<file path="src/rtl/pwm_multi_ch.sv">
`timescale 1ns/1ps
// pwm_multi_ch
//   Multi-channel PWM generator. All channels share one free-running period
//   counter. A new period/duty set is offered over a valid/ready handshake.
//   It is held in a shadow register and committed only at a period boundary,
//   or on the next clock while stopped, so the outputs never glitch.
//
// Optional build macro: PWM_CENTER_ALIGN_EN
//   When defined, the mode_i port and centre-aligned (up/down) counting are
//   added. When undefined, only edge mode is built.
//
// Ports
//   clk_i         system clock
//   reset_ni      asynchronous active-low reset
//   enable_ni     active-low run enable (1 = stopped, counter held at 0)
//   period_i      period P offered with the set (edge cycle = P+1 clocks)
//   duty_i        packed duties, channel k at [k*CNT_W +: CNT_W]
//   mode_i        (PWM_CENTER_ALIGN_EN only) 1 = centre-aligned
//   cfg_valid_i   new set offered
//   cfg_ready_o   shadow register free (registered, equals !pending)
//   pwm_o         registered PWM outputs
//   period_end_o  one-clock pulse for the last cycle of each period
module pwm_multi_ch #(
  parameter int unsigned NUM_CH = 3,
  parameter int unsigned CNT_W  = 12
) (
  input  logic                    clk_i,
  input  logic                    reset_ni,
  input  logic                    enable_ni,
  input  logic [CNT_W-1:0]        period_i,
  input  logic [NUM_CH*CNT_W-1:0] duty_i,
  input  logic                    cfg_valid_i,
`ifdef PWM_CENTER_ALIGN_EN
  input  logic                    mode_i,
`endif
  output logic                    cfg_ready_o,
  output logic [NUM_CH-1:0]       pwm_o,
  output logic                    period_end_o
);

  localparam logic [CNT_W-1:0] ONE = CNT_W'(1);

  logic [CNT_W-1:0]        cnt;
  logic [CNT_W-1:0]        cnt_next;
  logic [CNT_W-1:0]        period_act;
  logic [CNT_W-1:0]        period_shd;
  logic [NUM_CH*CNT_W-1:0] duty_act;
  logic [NUM_CH*CNT_W-1:0] duty_shd;
  logic                    pending;
  logic                    running;
  logic                    boundary;
  logic                    handshake;
  logic                    commit;
  logic [NUM_CH-1:0]       pwm_next;

`ifdef PWM_CENTER_ALIGN_EN
  typedef enum logic {DIR_UP, DIR_DOWN} dir_e;
  dir_e dir;
  dir_e dir_next;
  logic mode_act;
  logic mode_shd;
`endif

  assign running   = !enable_ni;
  // cfg_ready_o mirrors !pending, so a handshake can never coincide with a
  // commit; the two branches below are mutually exclusive.
  assign handshake = cfg_valid_i && cfg_ready_o;
  assign commit    = pending && (!running || boundary);

  // Next count and boundary detection (boundary = next count is 0).
`ifdef PWM_CENTER_ALIGN_EN
  always_comb begin
    boundary = 1'b0;
    cnt_next = cnt + ONE;
    dir_next = dir;
    if (!mode_act || period_act == '0) begin
      dir_next = DIR_UP;
      if (cnt == period_act) begin
        boundary = 1'b1;
        cnt_next = '0;
      end
    end else if (dir == DIR_UP) begin
      if (cnt == period_act) begin
        // With P==1 the top is also the last cycle before 0.
        if (period_act == ONE) begin
          boundary = 1'b1;
          cnt_next = '0;
        end else begin
          dir_next = DIR_DOWN;
          cnt_next = cnt - ONE;
        end
      end
    end else begin
      if (cnt <= ONE) begin
        boundary = 1'b1;
        cnt_next = '0;
        dir_next = DIR_UP;
      end else begin
        cnt_next = cnt - ONE;
      end
    end
  end
`else
  always_comb begin
    boundary = (cnt == period_act);
    cnt_next = boundary ? '0 : cnt + ONE;
  end
`endif

  // Unsigned compare at full width: duty 0 -> never high, duty > P -> always.
  always_comb begin
    pwm_next = '0;
    for (int unsigned k = 0; k < NUM_CH; k++) begin
      pwm_next[k] = (cnt < duty_act[k*CNT_W +: CNT_W]);
    end
  end

  always_ff @(posedge clk_i or negedge reset_ni) begin
    if (!reset_ni) begin
      cnt          <= '0;
      period_act   <= '1;
      duty_act     <= '0;
      period_shd   <= '0;
      duty_shd     <= '0;
      pending      <= 1'b0;
      cfg_ready_o  <= 1'b1;
      pwm_o        <= '0;
      period_end_o <= 1'b0;
`ifdef PWM_CENTER_ALIGN_EN
      dir          <= DIR_UP;
      mode_act     <= 1'b0;
      mode_shd     <= 1'b0;
`endif
    end else begin
      if (handshake) begin
        period_shd  <= period_i;
        duty_shd    <= duty_i;
`ifdef PWM_CENTER_ALIGN_EN
        mode_shd    <= mode_i;
`endif
        pending     <= 1'b1;
        cfg_ready_o <= 1'b0;
      end else if (commit) begin
        period_act  <= period_shd;
        duty_act    <= duty_shd;
`ifdef PWM_CENTER_ALIGN_EN
        mode_act    <= mode_shd;
`endif
        pending     <= 1'b0;
        cfg_ready_o <= 1'b1;
      end

      if (running) begin
        // A running commit only happens at a boundary, where cnt_next is
        // already 0 and the direction has returned to up.
        cnt          <= cnt_next;
        pwm_o        <= pwm_next;
        period_end_o <= boundary;
`ifdef PWM_CENTER_ALIGN_EN
        dir          <= dir_next;
`endif
      end else begin
        cnt          <= '0;
        pwm_o        <= '0;
        period_end_o <= 1'b0;
`ifdef PWM_CENTER_ALIGN_EN
        dir          <= DIR_UP;
`endif
      end
    end
  end

endmodule

</file>
<file path="config.mk">
export PLATFORM = asap7
export DESIGN_NAME = pwm_multi_ch
export DESIGN_NICKNAME = d
export VERILOG_FILES = /design/src/rtl/pwm_multi_ch.sv
export SDC_FILE = /design/constraint.sdc
export NUM_CORES = 1
export LEC_CHECK = 0
export CORE_AREA = 1 1 16.6 16.8
export CORNER = WC
export DETAILED_ROUTE_END_ITERATION = 10
export DIE_AREA = 0 0 17.6 17.8
export DONT_BUFFER_PORTS = 1
export GPL_TIMING_DRIVEN = 1
export HOLD_SLACK_MARGIN = 8.0
export MAX_ROUTING_LAYER = M5
export SLEW_MARGIN = 20
export SYNTH_ARGS = -nofsm -noshare
export SYNTH_HDL_FRONTEND = slang
export SYNTH_SLANG_ARGS = --single-unit
</file>
<file path="constraint.sdc">
# times in ps, capacitances in fF
create_clock -name clk_i -period 560 [get_ports clk_i]
set_input_delay 28 -clock clk_i [delete_from_list [all_inputs] [get_ports clk_i]]
set_output_delay 28 -clock clk_i [all_outputs]
set_load 3 [all_outputs]
</file>
==> results by group, run 1 <==
Status
  • Status: complete, no violations

Synthesis
  • Seq cells post-synth: 114
  • Largest family of logic cells by synthesized area: compound AO/OA/AOI/OAI gates
  • YS warnings: 1
  • Adder-Cell Fraction of Synth Area: 0
  • Register area share after synthesis: 0.518
  • Synthesized area: 83.4 um2
  • Avg Cell Area, Syn: 0.164 um2
  • Post-synthesis cell count: 510
  • Post-synthesis xor/xnor area fraction: 0.0598
  • Compound-Gate Fraction of Synth Area: 0.212
  • Simple-Gate Fraction of Synth Area: 0.159
  • Library cells used by synthesis: 32

STA
  • Endpoints failing setup: 0
  • Fin. Hold Viols: 0
  • Final min period: 522 ps
  • Max-slew violations: 0
  • Tcrit/Tclk final: 0.931
  • Worst-Margin Slew: 228 ps
  • Setup_tns: 0 ps
  • Clock Skews: 8.66 ps
  • Fmax: 1920 MHz
  • Max-Slew Margin vs Limit: 0.289
  • RSZ-0062 raised after global routing: no

Pwr
  • P per Cell Area: 8260 nW/um2
  • P_leak: 1050 nW
  • Maximum vdd drop: 0.00228 V

Place
  • RD Place Congestion: 0.587
  • Post-DP HPWL: 1140 um
  • Post-DP Area: 90.0 um2
  • Port Buffer Count: 0

Detailed routing
  • M2 Wirelength: 741 um
  • Routed wl M4: 89 um
  • Total Wirelength: 1760 um
  • Initial DRC count: 137
  • Vias: 6,143
  • Vias/cell: 6.17
  • Routed len/inst: 1.77 um
  • DRC errors left: 0
  • Post-DRT Antenna Nets: 0
  • M3 wire len: 884 um
  • TritonRoute pass-1 iters: 4

Job
  • Max-Cap Viols: 0

Critical path
  • Crit Path Category: register to register
  • Arrival @ worst endpoint: 635 ps
  • Crit Path Max Fanout: 68
  • Worst Path Required: 674 ps
  • CP Capture Type: register
  • Critical Path Start Type: register

Final layout
  • Layout fillers: 1,224
  • Layout cell share with drive strength beyond 1: 0.406
  • Fin nets: 919
  • Fin area: 114 um2
  • Antenna Cells: 0
  • Final core occ: 0.467
  • Area grow syn2layout: 36.4%

Clock tree
  • TritonCTS buffer count: 17
  • Later-pin clock latency in the skew report: 124 ps
  • H-Tree Depth: 4
  • Clock sinks: 114
  • CTS clk-pin slew, worst paths: 23 ps
  • Post-CTS Setup Inserts: 0
  • Cts hold-fix bufs: 151
  • Root Driver: BUFx4
  • CTS tree: built
  • Clock buffer depth: 2

Floorplanning
  • Core ar.: 244 um2
  • Starting Density: 0.342
  • Die X: 17.6 um
  • Die Y: 17.8 um
  • Total I/O pin count: 57
  • FP Rows: 58
  • Total die area: 313 um2

Global routing
  • Vias in the first global route: 5,665
  • Largest net degree at the start of global routing: 114
  • Total GRT Usage: 0.0894
  • First-pass GRT wire length: 2770 um
  • Gr ovfl total: 0

Hold path
  • Hold Path Class: primary input to register
==> through the flow <==
stage          total power [mW]  hold slack, ps  setup WS, ps  std cells
6_report                  0.940            11.2          38.5        996
5_1_grt                   0.974            7.90          27.2        996
4_1_cts                   0.913           -44.2          52.8        903
3_5_place_dp              0.635            5.83          58.2        720
3_3_place_gp              0.629            5.99          69.4        720
2_1_floorplan             0.603           -14.8          89.1        623
==> layer usage <==
| metal | GRT usage | up-vias | part of all wire |
|---|---|---|---|
| M4 | 0.0145 | 43 | 0.051 |
| M3 | 0.133 | 237 | 0.50 |
| M2 | 0.166 | 3491 | 0.42 |
| M5 | 0.0238 | 0 | 0.026 |
| M1 | - | 2372 | - |
| M7 | - | - | 0 |
| M6 | - | 0 | 0 |
==> synthesized netlist by cell type <==
cell | count | area, um2
DFFASRHQNx1 | 114 | 43.2
AND3x1 | 55 | 4.81
AO21x1 | 51 | 4.46
AOI21x1 | 51 | 5.95
NOR2x1 | 51 | 4.46
INVx1 | 28 | 1.22
XOR2x2 | 28 | 4.49
BUFx2 | 22 | 1.60
OR4x1 | 11 | 1.12
NAND2x1 | 10 | 0.875
AND2x2 | 9 | 0.787
AO22x1 | 9 | 1.18
OA21x2 | 9 | 0.919
BUFx3 | 8 | 0.700
AOI22x1 | 6 | 0.875
OA211x2 | 6 | 0.700
OAI22x1 | 6 | 0.875
OR3x1 | 5 | 0.437
BUFx6f | 4 | 0.583
OR2x2 | 4 | 0.350
AO221x1 | 3 | 0.437
AOI221x1 | 3 | 0.612
OA221x2 | 3 | 0.700
OA222x2 | 3 | 0.525
OAI21x1 | 2 | 0.233
OR5x1 | 2 | 0.233
XNOR2x2 | 2 | 0.321
BUFx4f | 1 | 0.117
NOR3x1 | 1 | 0.160
OA31x2 | 1 | 0.219
TIEHIx1 | 1 | 0.0437
XNOR2x1 | 1 | 0.175
==> worst paths after layout <==
check | from | end | slack (ps) | depth (start not counted)
worst max-delay path | cfg_ready_o$_DFFE_PN1P_ | duty_shd[24]$_DFFE_PN0P_ | 38 | 7
worst min-delay path | duty_i[14] | duty_shd[14]$_DFFE_PN0P_ | 11 | 5
worst max register to register | cfg_ready_o$_DFFE_PN1P_ | duty_shd[24]$_DFFE_PN0P_ | 38 | 7
worst min register to register | duty_shd[9]$_DFFE_PN0P_ | duty_act[9]$_DFFE_PN0P_ | 81 | 1
max in group asynchronous | reset_ni | period_act[9]$_DFFE_PN1P_ | 414 | 7
min in group asynchronous | reset_ni | period_act[10]$_DFFE_PN1P_ | 12 | 6
==> area by class of cell <==
cell class              instances  area (um2)  share of cell area
clock inverters                13        1.44              0.0127
well taps                     116        3.38              0.0297
clock buffers                  19        3.75              0.0329
multi-input cells             332        35.9               0.316
inverters                      28        1.22              0.0108
repair buffers                260        19.9               0.175
tie cells                     114        4.99              0.0438
flip-flops and latches        114        43.2               0.380
==> placed cells by master (no fill, tap or decap), types with 10 or more instances in the layout <==
| cell type | count |
|---|---|
| AND3x1 | 55 |
| BUFx10 | 17 |
| BUFx2 | 252 |
| AO21x1 | 51 |
| NAND2x1 | 10 |
| TIEHIx1 | 114 |
| OR4x1 | 11 |
| XOR2x2 | 28 |
| NOR2x1 | 51 |
| AOI21x1 | 51 |
| INVx1 | 28 |
| DFFASRHQNx1 | 114 |
==> logic make-up after synthesis <==
family,Yosys count
other,1
AOI/OAI and AO/OA,153
xor gates and xnor gates,31
and+or+nand+nor,148
buffers and inverters,63
DFF,114
==> state kept, by name, indices dropped and copies added (netlist names) <==
register / cells
duty_shd: 36
period_act: 12
cfg_ready_o: 1
pwm_o: 3
period_end_o: 1
cnt: 12
pending: 1
period_shd: 12
duty_act: 36
==> report_power, final <==
part | leakage (nW) | internal [mW] | switching (mW) | total (mW)
Combinational | 680 | 0.205 | 0.135 | 0.341
Clock | 97.7 | 0.119 | 0.0892 | 0.209
Sequential | 275 | 0.302 | 0.0885 | 0.390
Total | 1050 | 0.626 | 0.313 | 0.940
==> worst max-delay path: stages, from the launching register on <==
cell and delay [ps]:
DFFASRHQNx1 99, INVx1 54, AND2x2 67, BUFx5 107, NOR2x1 43, AO21x1 41
BUFx2 31, BUFx2 27
Power figures use the tool's default switching activity.
==> run 2, diff against run 1 <==
--- a/config.mk
+++ b/config.mk
@@ -5,6 +5,8 @@
 export SDC_FILE = /design/constraint.sdc
 export NUM_CORES = 1
 export LEC_CHECK = 0
+export CELL_PAD_IN_SITES_DETAIL_PLACEMENT = 0
+export CELL_PAD_IN_SITES_GLOBAL_PLACEMENT = 1
 export CORE_AREA = 1 1 16.6 16.8
 export CORNER = WC
 export DETAILED_ROUTE_END_ITERATION = 10
@@ -13,6 +15,7 @@
 export GPL_TIMING_DRIVEN = 1
 export HOLD_SLACK_MARGIN = 8.0
 export MAX_ROUTING_LAYER = M5
+export PLACE_DENSITY_LB_ADDON = 0.1
 export SLEW_MARGIN = 20
 export SYNTH_ARGS = -nofsm -noshare
 export SYNTH_HDL_FRONTEND = slang
==> run 2 against run 1 <==
Against the previous run:
- fmax rose by 4.6%
- sequential power about the same
- clock skew down 0.87 ps
- sequential share of layout area increased by 1.1 points
- via count fell by 4.1%
- hold slack improved by 2.9 ps
- first-iteration DRC count shrank 18%
- setup slack improved by 23 ps
- largest cell class unchanged
==> results by group, run 2 (synthesis gave the netlist of run 1 again) <==
Status
  • Status: complete, no violations (unchanged)

Detailed routing
  • Post-DRT Antenna Nets: 0 (unchanged)
  • Vias/cell: 6.14 (was 6.17)
  • Initial DRC count: 112 (was 137)
  • Total Wirelength: 1780 um (was 1760 um)
  • TritonRoute pass-1 iters: 4 (unchanged)
  • Routed len/inst: 1.86 um (was 1.77 um)
  • DRC errors left: 0 (unchanged)
  • Vias: 5,891 (was 6,143)

Place
  • Port Buffer Count: 0 (unchanged)
  • Post-DP HPWL: 1140 um (about the same)
  • RD Place Congestion: 0.595 (was 0.587)

Floorplanning
  • Total die area: 313 um2 (unchanged)
  • Die Y: 17.8 um (unchanged)
  • Total I/O pin count: 57 (unchanged)
  • Starting Density: 0.342 (unchanged)
  • FP Rows: 58 (unchanged)
  • Die X: 17.6 um (unchanged)
  • Core ar.: 244 um2 (unchanged)

STA
  • Tcrit/Tclk final: 0.890 (was 0.931)
  • Final min period: 498 ps (was 522 ps)
  • Worst-Margin Slew: 249 ps (was 228 ps)
  • Max-slew violations: 0 (unchanged)
  • Setup_tns: 0 ps (unchanged)
  • Hold WS: 14.1 ps (was 11.2 ps)
  • RSZ-0062 raised after global routing: no (unchanged)
  • Clock Skews: 7.79 ps (was 8.66 ps)
  • Endpoints failing setup: 0 (unchanged)
  • Fin. Hold Viols: 0 (unchanged)
  • Fmax: 2010 MHz (was 1920 MHz)
  • Max-Slew Margin vs Limit: 0.221 (was 0.289)

Global routing
  • Gr ovfl total: 0 (unchanged)
  • First-pass GRT wire length: 2850 um (was 2770 um)
  • Vias in the first global route: 5,569 (was 5,665)
  • Largest net degree at the start of global routing: 104 (was 114)
  • Total GRT Usage: 0.0923 (was 0.0894)

Critical path
  • Crit Path Category: register to register (unchanged)
  • Worst Path Required: 643 ps (was 674 ps)
  • CP Capture Type: register (unchanged)
  • Critical Path Start Type: register (unchanged)
  • Arrival @ worst endpoint: 581 ps (was 635 ps)
  • Reg2reg setup slack: 62 ps (was 38 ps)
  • Crit Path Max Fanout: 48 (was 68)

Final layout
  • Area grow syn2layout: 32.6% (was 36.4%)
  • Fin nets: 884 (was 919)
  • Commonest non-fill, non-tap cell in the layout: BUFx2 (unchanged)
  • Layout cell share with drive strength beyond 1: 0.380 (was 0.406)
  • Antenna Cells: 0 (unchanged)
  • Most frequent cells in the layout: BUFx2, DFFASRHQNx1, TIEHIx1, AND3x1 (unchanged)
  • Top Registers: duty_act x36, duty_shd x36 (unchanged)

Clock tree
  • Root Driver: BUFx4 (unchanged)
  • TritonCTS buffer count: 17 (unchanged)
  • CTS tree: built (unchanged)
  • Clock sinks: 114 (unchanged)
  • Later-pin clock latency in the skew report: 121 ps (was 124 ps)
  • H-Tree Depth: 4 (unchanged)
  • CTS clk-pin slew, worst paths: 22 ps (was 23 ps)
  • Clock buffer depth: 2 (unchanged)

Hold path
  • Hold Path Class: primary input to register (unchanged)

Pwr
  • Maximum vdd drop: 0.00260 V (was 0.00228 V)
  • P_leak: 1010 nW (was 1050 nW)
  • P per Cell Area: 8230 nW/um2 (was 8260 nW/um2)

Job
  • Max-Cap Viols: 0 (unchanged)
run 2: area by class of cell:
class	count	area, um2
Clock inverter	6	0.510
Tie cell	114	4.99
Clock buffer	25	4.58
Sequential cell	114	43.2
Tap cell	116	3.38
Timing Repair Buffer	225	16.8
Multi-Input combinational cell	332	35.9
Inverter	28	1.22
Fill cell	1250	133
run 2: what timing repair did:
item / CTS / global route
hold endpoints to repair: 167 / 29
hold buffers: 152 / 58
setup buffers: 0 / 0
run 2: worst max-delay path: stages, from the launching register on:
cell,delay [ps]
DFFASRHQNx1,117
XOR2x2,52
OR4x1,73
OR5x1,75
BUFx5,68
AND3x1,45
AOI21x1,18
run 2: through the flow:
step	util	std cells	area [um2]	power [mW]	worst slack, ps
final	0.454	960	111	0.910	61.6
after global routing	0.454	960	111	0.946	49.1
after CTS	0.437	902	106	0.908	64.1
after detailed placement	0.369	719	90.0	0.634	67.8
after global placement	0.369	719	90.0	0.631	68.4
after floorplan	-	623	88.3	0.603	89.1
run 2: path summary, 6_finish.rpt:
path / from / to / cells past startpoint
max in group asynchronous: reset_ni / period_act[11]$_DFFE_PN1P_ / 5
worst max-delay path: cnt[3]$_DFF_PN0_ / duty_act[17]$_DFFE_PN0P_ / 6
min in group asynchronous: reset_ni / period_act[2]$_DFFE_PN1P_ / 5
worst max register to register: cnt[3]$_DFF_PN0_ / duty_act[17]$_DFFE_PN0P_ / 6
worst min register to register: duty_shd[4]$_DFFE_PN0P_ / duty_act[4]$_DFFE_PN0P_ / 1
worst min-delay path: duty_i[9] / duty_shd[9]$_DFFE_PN0P_ / 5
run 2: layer usage:
layer	vias up	global-route usage	wire length, um
M2	3338	0.172	777
M5	0	0.0169	37
M4	45	0.0201	84
M3	207	0.139	885
M6	0	-	0
M7	-	-	0
M1	2301	-	-
run 2: report_power, final:
| group | total [mW] | switching [mW] | internal [mW] |
|---|---|---|---|
| Clock | 0.213 | 0.0790 | 0.134 |
| Sequential | 0.388 | 0.0862 | 0.302 |
| Combinational | 0.308 | 0.126 | 0.182 |
==> run 3, diff against run 2 <==
--- a/config.mk
+++ b/config.mk
@@ -5,8 +5,8 @@
 export SDC_FILE = /design/constraint.sdc
 export NUM_CORES = 1
 export LEC_CHECK = 0
-export CELL_PAD_IN_SITES_DETAIL_PLACEMENT = 0
-export CELL_PAD_IN_SITES_GLOBAL_PLACEMENT = 1
+export CELL_PAD_IN_SITES_DETAIL_PLACEMENT = 1
+export CELL_PAD_IN_SITES_GLOBAL_PLACEMENT = 2
 export CORE_AREA = 1 1 16.6 16.8
 export CORNER = WC
 export DETAILED_ROUTE_END_ITERATION = 10
@@ -15,7 +15,7 @@
 export GPL_TIMING_DRIVEN = 1
 export HOLD_SLACK_MARGIN = 8.0
 export MAX_ROUTING_LAYER = M5
-export PLACE_DENSITY_LB_ADDON = 0.1
+export PLACE_DENSITY = 0.77
 export SLEW_MARGIN = 20
 export SYNTH_ARGS = -nofsm -noshare
 export SYNTH_HDL_FRONTEND = slang
==> run 3 against run 2 <==
Against the previous run:
- hold slack worse by 0.93 ps
- critical path depth unchanged
- wire length grew 7.8%
- fmax shrank 3.8%
- design area rose by 2.2%
- register-to-register slack worse by 20 ps
- clock power down 3%
- clock-buffer cell count fell by 8
- first-iteration DRC count up 19%
- core utilization increased by 1.0 points
==> results by group, run 3 (synthesis gave the netlist of run 1 again) <==
Status
  • Status: complete, no violations (unchanged)

Critical path
  • Crit Path Max Fanout: 24 (was 48)
  • Family with the most delay on the worst path: simple AND/OR/NAND/NOR gates (unchanged)
  • Crit path cell chain: XOR2x2, OR4x1, OR5x1, BUFx2, AND3x1, AOI21x1 (was XOR2x2, OR4x1, OR5x1, BUFx5, AND3x1, AOI21x1)
  • Arrival @ worst endpoint: 603 ps (was 581 ps)
  • CP Capture Type: register (unchanged)
  • Critical Path Start Type: register (unchanged)
  • Worst Path Buf+Inv: 1 (unchanged)
  • Highest-delay cell along the critical path: DFFASRHQNx1 (unchanged)
  • Worst Path Required: 645 ps (was 643 ps)
  • CP max stage delay: 127 ps (was 117 ps)
  • Crit Path Category: register to register (unchanged)

Hold path
  • Hold Path Class: primary input to register (unchanged)

Floorplanning
  • Die X: 17.6 um (unchanged)
  • Starting Density: 0.342 (unchanged)
  • Total die area: 313 um2 (unchanged)
  • Total I/O pin count: 57 (unchanged)
  • Die Y: 17.8 um (unchanged)
  • FP Rows: 58 (unchanged)
  • Core ar.: 244 um2 (unchanged)

Final layout
  • Area grow syn2layout: 35.6% (was 32.6%)
  • Top Registers: duty_act x36, duty_shd x36 (unchanged)
  • Layout cell share with drive strength beyond 1: 0.402 (was 0.380)
  • Fin area: 113 um2 (was 111 um2)
  • Layout fillers: 1,543 (was 1,250)
  • Commonest non-fill, non-tap cell in the layout: BUFx2 (unchanged)
  • Fin nets: 913 (was 884)
  • Antenna Cells: 0 (unchanged)
  • Most frequent cells in the layout: BUFx2, DFFASRHQNx1, TIEHIx1, AND3x1 (unchanged)

Pwr
  • Maximum vdd drop: 0.00242 V (was 0.00260 V)
  • Part of the power in registers: 0.416 (was 0.427)
  • Clk network pwr share: 0.221 (was 0.234)
  • Sw Share: 0.341 (was 0.319)
  • P_leak: 1030 nW (was 1010 nW)
  • Pint: 0.616 mW (was 0.618 mW)
  • NetSw: 0.319 mW (was 0.291 mW)
  • Gate power share: 0.363 (was 0.339)
  • P per Cell Area: 8280 nW/um2 (was 8230 nW/um2)

Global routing
  • Largest net degree at the start of global routing: 105 (was 104)
  • Vias in the first global route: 5,827 (was 5,569)
  • Gr ovfl total: 0 (unchanged)
  • First-pass GRT wire length: 2950 um (was 2850 um)
  • Total GRT Usage: 0.0958 (was 0.0923)

STA
  • Fin. Hold Viols: 0 (unchanged)
  • RSZ-0062 raised after global routing: no (unchanged)
  • Worst-Margin Slew: 264 ps (was 249 ps)
  • Final min period: 518 ps (was 498 ps)
  • Tcrit/Tclk final: 0.925 (was 0.890)
  • Max-slew violations: 0 (unchanged)
  • Fmax: 1930 MHz (was 2010 MHz)
  • Clock Skews: 8.74 ps (was 7.79 ps)
  • Max-Slew Margin vs Limit: 0.176 (was 0.221)
  • Endpoints failing setup: 0 (unchanged)
  • Setup_tns: 0 ps (unchanged)

Detailed routing
  • TritonRoute pass-1 iters: 4 (unchanged)
  • Vias: 6,212 (was 5,891)
  • DRC errors left: 0 (unchanged)
  • Total Wirelength: 1920 um (was 1780 um)
  • Vias/cell: 6.27 (was 6.14)
  • Routed len/inst: 1.94 um (was 1.86 um)
  • Post-DRT Antenna Nets: 0 (unchanged)
  • Initial DRC count: 133 (was 112)

Clock tree
  • Post-CTS Setup Inserts: 0 (unchanged)
  • Cts hold-fix bufs: 151 (was 152)
  • CTS tree: built (unchanged)
  • Later-pin clock latency in the skew report: 125 ps (was 121 ps)
  • Root Driver: BUFx4 (unchanged)
  • TritonCTS buffer count: 17 (unchanged)
  • H-Tree Depth: 4 (unchanged)
  • CTS clk-pin slew, worst paths: 23 ps (was 22 ps)
  • Clock sinks: 114 (unchanged)
  • Clock buffer depth: 2 (unchanged)

Place
  • RD Place Congestion: 0.574 (was 0.595)
  • Port Buffer Count: 0 (unchanged)
  • Post-DP Area: 90.0 um2 (about the same)
  • Post-DP HPWL: 1200 um (was 1140 um)

Job
  • Max-Cap Viols: 0 (unchanged)
[run 3: area by class of cell]
| type | count | area [um2] | area share |
|---|---|---|---|
| Sequential cell | 114 | 43.2 | 0.382 |
| Multi-Input combinational cell | 332 | 35.9 | 0.318 |
| Timing Repair Buffer | 254 | 18.8 | 0.166 |
| Tie cell | 114 | 4.99 | 0.0441 |
| Tap cell | 116 | 3.38 | 0.0299 |
| Clock buffer | 17 | 3.37 | 0.0298 |
| Clock inverter | 15 | 2.16 | 0.0191 |
| Inverter | 28 | 1.22 | 0.0108 |
[run 3: metrics by stage]
step           setup slack (ps)  power (mW)  hold WS, ps   util  cells
2_1_floorplan              89.1       0.603        -14.8      -    623
3_3_place_gp               57.3       0.630         4.48  0.369    720
3_5_place_dp               53.3       0.636         4.53  0.369    720
4_1_cts                    45.6       0.913        -44.7  0.438    903
5_1_grt                    31.4       0.971         7.73  0.464    990
6_report                   42.0       0.936         13.2  0.464    990
[run 3: worst paths after layout]
check | to | slack (ps) | start | cells past startpoint
max | duty_act[22]$_DFFE_PN0P_ | 42 | cnt[0]$_DFF_PN0_ | 6
min | period_end_o$_DFF_PN0_ | 13 | enable_ni | 6
max reg2reg | duty_act[22]$_DFFE_PN0P_ | 42 | cnt[0]$_DFF_PN0_ | 6
min reg2reg | period_act[10]$_DFFE_PN1P_ | 81 | period_shd[10]$_DFFE_PN0P_ | 1
max in group asynchronous | period_act[2]$_DFFE_PN1P_ | 407 | reset_ni | 5
min in group asynchronous | duty_shd[25]$_DFFE_PN0P_ | 26 | reset_ni | 5
[run 3: power by group through the flow]
stage / combinational (mW) / sequential (mW) / clock, mW
2_1_floorplan: 0.229 / 0.374 / 0
6_report: 0.340 / 0.389 / 0.207
5_1_grt: 0.358 / 0.396 / 0.217
3_5_place_dp: 0.244 / 0.392 / 0
4_1_cts: 0.313 / 0.390 / 0.210
3_3_place_gp: 0.237 / 0.393 / 0
[run 3: worst reg2reg max path: stages, from the launching register on]
cell and delay [ps]:
DFFASRHQNx1 127, XOR2x2 56, OR4x1 71, OR5x1 79, BUFx2 70, AND3x1 58
AOI21x1 20
[run 3: per-layer routing]
layer  up-vias  GRT usage  wire length (um)  share of wire
M1        2360          -                 -              -
M2        3560      0.172               785           0.41
M3         248      0.149               986           0.51
M4          44     0.0211               112          0.058
M5           0     0.0187                39          0.020
M6           0          -                 0              0
M7           -          -                 0              0
